==> src/rtl/rr_mux_arbiter_pkg.sv <==
// Shared types and defaults for the round-robin arbiter/mux slice.
package rr_mux_arbiter_pkg;

   localparam int unsigned StateW   = 1;
   localparam int unsigned DefNReq  = 4;
   localparam int unsigned DefDataW = 8;

   typedef enum logic [StateW-1:0] {
      StIdle  = 1'b0,
      StGrant = 1'b1
   } state_e;

   // Index width for an N-entry select; never narrower than one bit.
   function automatic int unsigned idx_w(input int unsigned n);
      return (n > 1) ? $clog2(n) : 1;
   endfunction

endpackage

==> src/rtl/rr_priority_pick.sv <==
// Rotating-priority encoder: first set request at or above ptr_i, wrapping modulo N_REQ.
module rr_priority_pick
   import rr_mux_arbiter_pkg::*;
#(
   parameter  int unsigned N_REQ = DefNReq,
   localparam int unsigned IdxW  = idx_w(N_REQ)
) (
   input  logic [N_REQ-1:0] req_i,
   input  logic [IdxW-1:0]  ptr_i,
   output logic [IdxW-1:0]  winner_o,
   output logic             any_o
);

   int unsigned idx;

   // Walk from the farthest offset down so the nearest hit to ptr_i is written last.
   always_comb begin
      any_o    = 1'b0;
      winner_o = '0;
      idx      = 0;
      for (int i = N_REQ - 1; i >= 0; i--) begin
         idx = (int'(ptr_i) + i) % N_REQ;
         if (req_i[idx]) begin
            any_o    = 1'b1;
            winner_o = IdxW'(idx);
         end
      end
   end

endmodule

==> src/rtl/rr_mux_arbiter.sv <==
// Round-robin arbiter plus N:1 data mux onto one valid/ready channel.
// Define RR_MUX_ARBITER_HOLD_EN to keep the grant until a beat with in_last is accepted.
module rr_mux_arbiter
   import rr_mux_arbiter_pkg::*;
#(
   parameter  int unsigned N_REQ  = DefNReq,
   parameter  int unsigned DATA_W = DefDataW,
   localparam int unsigned IdxW   = idx_w(N_REQ)
) (
   input  logic                    clk,
   input  logic                    rst,
   input  logic [N_REQ-1:0]        in_valid,
   output logic [N_REQ-1:0]        in_ready,
   input  logic [N_REQ*DATA_W-1:0] in_data,
   input  logic [N_REQ-1:0]        in_last,
   output logic                    out_valid,
   input  logic                    out_ready,
   output logic [DATA_W-1:0]       out_data,
   output logic [IdxW-1:0]         out_sel,
   output logic                    busy
);

   state_e          state_q, state_d;
   logic [IdxW-1:0] ptr_q, ptr_d;
   logic [IdxW-1:0] sel_q, sel_d;
   logic [IdxW-1:0] sel_next;
   logic [IdxW-1:0] winner;
   logic            any_req;
   logic            accept;
   logic            term_accept;

   rr_priority_pick #(
      .N_REQ (N_REQ)
   ) u_pick (
      .req_i    (in_valid),
      .ptr_i    (ptr_q),
      .winner_o (winner),
      .any_o    (any_req)
   );

   assign sel_next = (sel_q == IdxW'(N_REQ - 1)) ? '0 : sel_q + 1'b1;
   assign accept   = out_valid && out_ready;

`ifdef RR_MUX_ARBITER_HOLD_EN
   assign term_accept = accept && in_last[sel_q];
`else
   logic unused_in_last;
   assign unused_in_last = ^in_last;
   assign term_accept    = accept;
`endif

   always_ff @(posedge clk) begin
      if (rst) begin
         state_q <= StIdle;
         ptr_q   <= '0;
         sel_q   <= '0;
      end else begin
         state_q <= state_d;
         ptr_q   <= ptr_d;
         sel_q   <= sel_d;
      end
   end

   always_comb begin
      state_d = state_q;
      ptr_d   = ptr_q;
      sel_d   = sel_q;
      unique case (state_q)
         StIdle: begin
            if (any_req) begin
               sel_d   = winner;
               state_d = StGrant;
            end
         end
         StGrant: begin
            // A withdrawn request releases the grant without rotating priority.
            if (!in_valid[sel_q]) begin
               state_d = StIdle;
            end else if (term_accept) begin
               state_d = StIdle;
               ptr_d   = sel_next;
            end
         end
         default: state_d = StIdle;
      endcase
   end

   always_comb begin
      out_valid = 1'b0;
      in_ready  = '0;
      out_data  = '0;
      if (state_q == StGrant) begin
         out_valid       = in_valid[sel_q];
         in_ready[sel_q] = out_ready;
         if (out_valid) begin
            out_data = in_data[sel_q*DATA_W +: DATA_W];
         end
      end
   end

   assign out_sel = sel_q;
   assign busy    = (state_q == StGrant);

endmodule

==> config.mk <==
export PLATFORM = asap7
export DESIGN_NAME = rr_mux_arbiter
export DESIGN_NICKNAME = d
export VERILOG_FILES = /design/src/rtl/rr_mux_arbiter_pkg.sv /design/src/rtl/rr_priority_pick.sv /design/src/rtl/rr_mux_arbiter.sv
export SDC_FILE = /design/constraint.sdc
export NUM_CORES = 1
export LEC_CHECK = 0
export ABC_AREA = 1
export BUFFER_PORTS_ARGS = -buffer_cell BUFx2_ASAP7_75t_R
export CORE_MARGIN = 1
export CORE_UTILIZATION = 40
export CORNER = BC
export DETAILED_ROUTE_END_ITERATION = 12
export PLACE_DENSITY_LB_ADDON = 0.05
export SKIP_CTS_REPAIR_TIMING = 1
export SYNTH_ARGS = -nofsm -noshare
export SYNTH_HDL_FRONTEND = slang
export SYNTH_SLANG_ARGS = --single-unit
export TNS_END_PERCENT = 30
==> constraint.sdc <==
# times in ps, capacitances in fF
create_clock -name clk -period 160 [get_ports clk]
set_input_delay 0 -clock clk [delete_from_list [all_inputs] [get_ports clk]]
set_output_delay 0 -clock clk [all_outputs]
set_load 5 [all_outputs]
# Word-level counts from Yosys, hierarchy flattened
# Index checks and enable logic that the tools add are counted.
# word_totals
inputBits,43
wordCells,50
output_inout_bits,16
reg_bits,5
# op_classes
eq_ne,1
mux,29
n_addsub,4
reduce_logical,4
n_bitwise,2
shift,1
order_cmp,6
# ops
op,n
32-bit by 6-bit indexed part select with 8-bit output,1
8-bit two-way mux,2
2-bit by 3-bit < comparator with 1-bit output (second input constant),5
1-bit two-way mux,14
1-bit binary-select mux with 2-bit select,5
2-bit two-way mux,5
2-bit by 1-bit adder with 2-bit output (second input constant),2
2-bit adder (second input constant),2
4-bit bitwise AND,1
4-bit two-way mux,1
3-bit AND reduction,1
1-bit demux with 2-bit select,1
2-bit equality test (second input constant),1
2-bit by 1-bit greater-or-equal comparator with 1-bit output (second input constant),1
1-bit logical AND,2
1-bit case mux with 2 select lines,1
2-bit AND reduction,1
1-bit inverter,1

# Longest topological paths before layout
# Gate-level depths: netlist of run 1.
# depth
ltp_word,9
depth_mapped,10
ltp_nobuf,9

# Modules after synthesis
# Synthesis of run 1 repeated with hierarchy kept, for this count alone.
# hier_totals
cells_unflattened,136
hier_area_um2,14.259
# by_module_without_submodules
module,n_inst,cells_per_inst,seq_area_each_um2,area_each_um2
rr_mux_arbiter,1,90,1.458,9.564
rr_priority_pick,1,46,0.000,4.695

# Least setup slack after synthesis of run 1
# OpenSTA, ideal clock, no wires.
# synth_path
path_kind,reg-to-output
start,"reg sel_q[1], in the netlist out_sel[1]"
end,out out_data[0]
path_slack_ps,-20.1
stages_incl_launch_ff,7
required_time_ps,160.0
n_path_buf,0
arrival_ps,180.1
cell_sequence,DFFHQNx1 INVx4 NOR2x2 AO22x2 OR2x2 NAND2x2 NOR2x1
# synth_between
elab_chain_cells,4
elab_cells_between_ends,5
classes_between,shift: 1; mux: 4
# synth_lines
element,line_no,text
start: declaration,rr_mux_arbiter.sv:25,"logic [IdxW-1:0] sel_q, sel_d;"
start signal: assignment,rr_mux_arbiter.sv:60,sel_q <= sel_d;
branches (longest 2 deep; another with 32-bit by 6-bit indexed part select with 8-bit output),--,
8-bit two-way mux (*),rr_mux_arbiter.sv:95,if (out_valid) begin
8-bit two-way mux (*),rr_mux_arbiter.sv:92,if (state_q == StGrant) begin
end: declaration,rr_mux_arbiter.sv:18,"output logic [DATA_W-1:0] out_data,"
# Mark *: on every way between the ends. The select of a mux whose other input is x is not followed.

# Worst setup path after layout of run 1
# Ends and elaborated chain as after synthesis.

==> results of run 1 <==
==> critical path, cell delays in order (launching register included) <==
cell and delay, ps:
DFFHQNx2 54, AND2x4 22, AO22x2 20, OR2x6 21, NAND2x2 15, NOR2x1 12
BUFx3 18
==> per-stage QoR <==
step / cell area (sq um) / utilization, % / TNS [ps] / hold slack, ps / setup slack (ps)
2_1_floorplan: 12.58 / - / -178.4 / 4.834 / -18.71
3_3_place_gp: 18.84 / 62.72 / -95.84 / 18.35 / -9.781
3_5_place_dp: 18.84 / 62.72 / -113.6 / 18.33 / -11.49
4_1_cts: 19.13 / 63.69 / -381.9 / -10.63 / -42.20
5_1_grt: 19.86 / 66.12 / -350.2 / 2.662 / -36.67
6_report: 19.86 / 66.12 / -276.9 / 1.928 / -31.12
==> Yosys cell counts <==
master    count  area share [%]
INVx1         9             3.1
INVx4         2             1.4
NOR2x1       19              13
BUFx6f        2             2.3
XOR2x2        1             1.3
AO22x1        8             8.4
XNOR2x2       1             1.3
DFFHQNx1      5              12
BUFx2         3             1.7
AOI221x1      8              13
OAI21x1       9             8.4
NOR2x2        2             2.3
AOI21x1      10             9.3
INVx6         1            0.93
OR2x2         1            0.70
NAND2x2       1             1.2
AND2x2        8             5.6
AO22x2        2             2.3
AO21x1        1            0.70
NAND2x1      14             9.8
AND3x1        1            0.70
INVx2         1            0.47
==> kinds of logic (layout without fill, tap and decap cells) <==
group,count (synthesis),after routing,synth area share [%]
AND/OR/NAND/NOR,46,47,33.57
AO/OA/AOI/OAI,38,38,42.19
buffers and inverters,18,91,10.02
flip-flops,5,5,11.66
XOR/XNOR,2,2,2.564
==> cell type report <==
class                   count  area [sq um]  share of cell area, %
flip-flops and latches      5         1.473                  7.416
multi-input cells          87         10.15                  51.10
clock buffers               4        0.2916                  1.468
well taps                  40         1.166                  5.874
repair buffers             74         6.022                  30.32
inverters                  13        0.7582                  3.818
==> how the worst min path moves through the flow <==
stage | cells past startpoint | slack [ps] | from | end
after CTS | 3 | -11 | rst | busy
final | 4 | 2 | out_ready | busy
after detailed placement | 3 | 18 | rst | busy
after floorplan | 2 | 5 | rst | busy
after global routing | 4 | 3 | out_ready | busy
after global placement | 3 | 18 | rst | busy
==> state kept, by name, summed over array words and instances, names as in the netlist <==
register / count
busy: 1
out_sel: 2
ptr_q: 2
==> per-layer routing <==
layer / vias to the layer above / track usage [%]
M1: 522 / -
M2: 659 / 14.06
M3: 75 / 14.71
M4: 38 / 4.205
M5: 0 / 2.911
M6: 0 / 0
M7: - / 0
==> power groups by stage <==
| stage | Clock, mW | Combinational [mW] | Sequential [mW] |
|---|---|---|---|
| floorplan | 0 | 0.214 | 0.0663 |
| global placement | 0 | 0.298 | 0.0683 |
| detailed placement | 0 | 0.301 | 0.0685 |
| CTS | 0.0554 | 0.302 | 0.0673 |
| global route | 0.0580 | 0.336 | 0.0680 |
| finish | 0.0553 | 0.322 | 0.0675 |
==> results.py, run 1 <==
metrics = {
    "layout": {
        "fin_cells": 223,
        "final_cell_mix": "51 x BUFx2, 22 x BUFx3, 18 x NOR2x1",
        "diodes": 0,
        "drive_above_1_share_pct": 55.74,
        "mostFrequentLayoutCell": "BUFx2",
        "area_growth_pct": 58.74,
        "fillers": 179,
        "nets": 227,
    },
    "critical_path": {
        "setup.worst_path.start_class": "flip-flop",
        "r2r-start": "ptr_q[0]",
        "r2r-end": "out_sel[1]",
        "r2r_cells": 9,
        "worstPathArrival_ps": 191,
        "required_ps": 160,
        "critPathMaxFanout": 5,
        "cp-endpoint": "out_data[0]",
        "crit_type": "reg2out",
        "r2r_slack_ps": -6,
        "crit_start": "out_sel[1]",
        "cp-end-kind": "output port",
    },
    "detailed_routing": {
        "wl_per_cell_um": 1.516,
        "drt_pass1_iterations": 2,
        "final_antenna_net_count": 0,
        "top_layer": "M5",
        "drt-total-wl_um": 338,
        "detailroute.via_count": 1294,
        "drc": 0,
        "wl_m4_um": 33,
        "vias_per_cell": 5.803,
        "m3WireLength_um": 161,
        "drt-initial-drc-count": 5,
        "drt-m2-wl_um": 110,
    },
    "synthesis": {
        "synth_cell_type_count": 22,
        "yosysSeqAreaShare_pct": 11.66,
        "post_synth.cell_area_avg_sq_um": 0.1148,
        "synthCells": 109,
        "yosysWarnings": 1,
        "synth_area_sq_um": 12.51,
        "ys_seq_elements": 5,
        "syn_nets": 152,
    },
    "clocking": {
        "cts-htree-levels": 1,
        "clk_latency_ps": 27,
        "cts_tree": "done",
        "cts_sinks": 5,
        "clk_pin_slew_ps": 10,
        "cts_buffers": 3,
        "ctsLongestPathBuffers": 2,
        "cts_root_buf": "BUFx2",
    },
    "placed_design": {
        "dp_cells": 215,
        "post-dp-hpwl_um": 287.1,
        "portBuffers": 54,
        "globalplace.congestion": 0.4975,
    },
    "timing": {
        "finalCriticalPeriod_ps": 191.1,
        "finalClockSkew_ps": 1.320,
        "fmaxAchievable_ghz": 5.232,
        "fin_ws_ps": -31.12,
        "finalSetupViolCount": 11,
        "hold_viol_final": 0,
        "fin_crit_sh_pct": 119.5,
        "grt_setup_unrepaired": "yes",
        "slew_headroom_pct": 84.59,
        "slew_viol_final": 0,
        "worst_pin_slew_ps": 49.32,
    },
    "grt": {
        "first_global_vias": 1333,
        "grt_max_degree": 11,
        "grt_use_total_pct": 7.313,
        "grt_pass1_wl_um": 547,
        "grt_overflow": 0,
    },
    "floorplan": {
        "start_util_pct": 41.65,
        "io_pins": 59,
        "die_h_um": 7.592,
        "rows": 20,
        "die_x_um": 7.592,
        "coreArea_sq_um": 30.03,
        "die_area_sq_um": 57.64,
    },
    "power_and_ir_drop": {
        "combPwrFrac_pct": 72.4,
        "p_int_uw": 237.5,
        "power_uw": 445.2,
        "pwr-share-clk_pct": 12.4,
        "power.switching_uw": 207.7,
        "seqPwrFrac_pct": 15.2,
        "p_leak_nw": 12.11,
        "ir_drop_v": 0.01010,
        "power.density_nw_per_um2": 22420,
        "p_sw_share_pct": 46.66,
    },
    "run": {
        "cap_viol_max_count": 0,
    },
    "status": {
        "violations": "negative setup slack",
        "status": "complete, but fails checks",
    },
    "min_path": {
        "min_path_type": "in2reg",
    },
}
(Power assumes the default switching activity.)
==> inputs of run 2 (changes only) <==
--- a/config.mk
+++ b/config.mk
@@ -8,7 +8,7 @@
 export ABC_AREA = 1
 export BUFFER_PORTS_ARGS = -buffer_cell BUFx2_ASAP7_75t_R
 export CORE_MARGIN = 1
-export CORE_UTILIZATION = 40
+export CORE_UTILIZATION = 30
 export CORNER = BC
 export DETAILED_ROUTE_END_ITERATION = 12
 export PLACE_DENSITY_LB_ADDON = 0.05
==> results.py, run 2 (same netlist as run 1, synthesis figures left out) <==
metrics = {
    "status": {
        "status": "complete, but fails checks",
        "violations": "negative setup slack",
    },
    "detailed_routing": {
        "drc": 0,
        "final_antenna_net_count": 0,
        "drt_pass1_iterations": 2,
        "detailroute.via_count": 1262,
        "wl_per_cell_um": 1.502,
        "vias_per_cell": 5.416,
        "drt-initial-drc-count": 9,
        "drt-total-wl_um": 350,
    },
    "timing": {
        "fmaxAchievable_ghz": 5.281,
        "hold_viol_final": 0,
        "worst_pin_slew_ps": 49.47,
        "finalCriticalPeriod_ps": 189.4,
        "fin_ws_ps": -29.37,
        "slew_headroom_pct": 84.54,
        "grt_setup_unrepaired": "yes",
        "slew_viol_final": 0,
        "fin_crit_sh_pct": 118.4,
        "finalSetupViolCount": 12,
        "fin_tns_setup_ps": -263.1,
        "fin_hold_ws_ps": 0.7374,
        "finalClockSkew_ps": 2.412,
    },
    "clocking": {
        "cts_tree": "done",
        "ctsLongestPathBuffers": 2,
        "cts-htree-levels": 1,
        "clk_latency_ps": 28,
        "cts_root_buf": "BUFx2",
        "cts_sinks": 5,
        "cts_buffers": 3,
        "clk_pin_slew_ps": 12,
    },
    "power_and_ir_drop": {
        "seqPwrFrac_pct": 13.9,
        "power.switching_uw": 208.8,
        "ir_drop_v": 0.005008,
        "p_int_uw": 275.6,
        "pwr-share-clk_pct": 18.7,
        "p_leak_nw": 12.72,
        "combPwrFrac_pct": 67.4,
        "power.density_nw_per_um2": 23580,
        "p_sw_share_pct": 43.10,
    },
    "placed_design": {
        "post-dp-hpwl_um": 299.7,
        "portBuffers": 54,
        "globalplace.congestion": 0.5010,
        "dp_cells": 223,
    },
    "critical_path": {
        "r2r-end": "busy",
        "required_ps": 160,
        "r2r_cells": 7,
        "critPathMaxFanout": 5,
        "cp-end-kind": "output port",
        "setup.worst_path.start_class": "flip-flop",
        "r2r_slack_ps": -7,
        "worstPathArrival_ps": 189,
        "r2r-start": "out_sel[1]",
        "crit_type": "reg2out",
    },
    "layout": {
        "area_growth_pct": 64.21,
        "utilization_pct": 51.48,
        "final_cell_mix": "51 x BUFx2, 24 x BUFx3, 18 x NOR2x1",
        "fin_cells": 233,
        "mostFrequentLayoutCell": "BUFx2",
        "nets": 231,
        "fillers": 246,
        "drive_above_1_share_pct": 56.15,
        "diodes": 0,
    },
    "floorplan": {
        "die_x_um": 8.457,
        "io_pins": 59,
        "coreArea_sq_um": 39.91,
        "start_util_pct": 31.35,
        "die_area_sq_um": 71.52,
        "die_h_um": 8.457,
        "rows": 23,
    },
    "grt": {
        "grt_pass1_wl_um": 554,
        "first_global_vias": 1319,
        "grt_max_degree": 11,
        "grt_use_total_pct": 6.163,
        "grt_overflow": 0,
    },
    "min_path": {
        "hold_end": "busy",
        "min_from": "out_ready",
        "whs_path_depth": 4,
        "min_path_type": "in2reg",
    },
    "run": {
        "cap_viol_max_count": 0,
    },
}
## run 2: area by class of cell
cell class	instances	area [sq um]	share of cell area, %
Multi-Input combinational cell	87	10.15	49.40
Sequential cell	5	1.473	7.168
Clock buffer	4	0.4520	2.200
Tap cell	46	1.341	6.529
Timing Repair Buffer	78	6.386	31.09
Inverter	13	0.7436	3.620
## run 2: how the worst max path moves through the flow
stage                     from          end  slack [ps]  cells after the start
CTS                 out_sel[1]  out_data[3]         -44                      6
finish              out_sel[1]  out_data[3]         -29                      6
floorplan           out_sel[1]  out_data[0]         -19                      6
global route        out_sel[1]  out_data[0]         -35                      6
detailed placement  out_sel[1]  out_data[3]         -12                      6
global placement    out_sel[1]         busy         -10                      6
## run 2: power by group through the flow
| stage | combinational, mW | clock [mW] | sequential [mW] |
|---|---|---|---|
| floorplan | 0.214 | 0 | 0.0663 |
| global placement | 0.302 | 0 | 0.0684 |
| detailed placement | 0.304 | 0 | 0.0685 |
| CTS | 0.305 | 0.0917 | 0.0670 |
| global route | 0.342 | 0.0935 | 0.0676 |
| finish | 0.327 | 0.0904 | 0.0673 |
## run 2: worst max-delay path, stage by stage, from the launching register on
cell and delay (ps):
DFFHQNx2 55, AND2x4 20, AO22x2 20, OR2x6 20, NAND2x2 16, NOR2x1 10
BUFx3 18
## run 2: metal layers
layer	vias to the layer above	routed length, um	track usage [%]
M1	530	-	-
M3	64	150	11.49
M6	0	0	0
M4	37	31	3.721
M7	-	0	0
M2	631	130	12.34
M5	0	38	2.836
## run 2: metrics by stage
stage	cell area, sq um	power, mW	setup slack [ps]
after floorplan	12.58	0.2808	-18.71
after global placement	19.19	0.3705	-9.665
after detailed placement	19.19	0.3727	-11.86
after CTS	19.64	0.4636	-43.92
after global routing	20.54	0.5028	-34.75
final	20.54	0.4845	-29.37
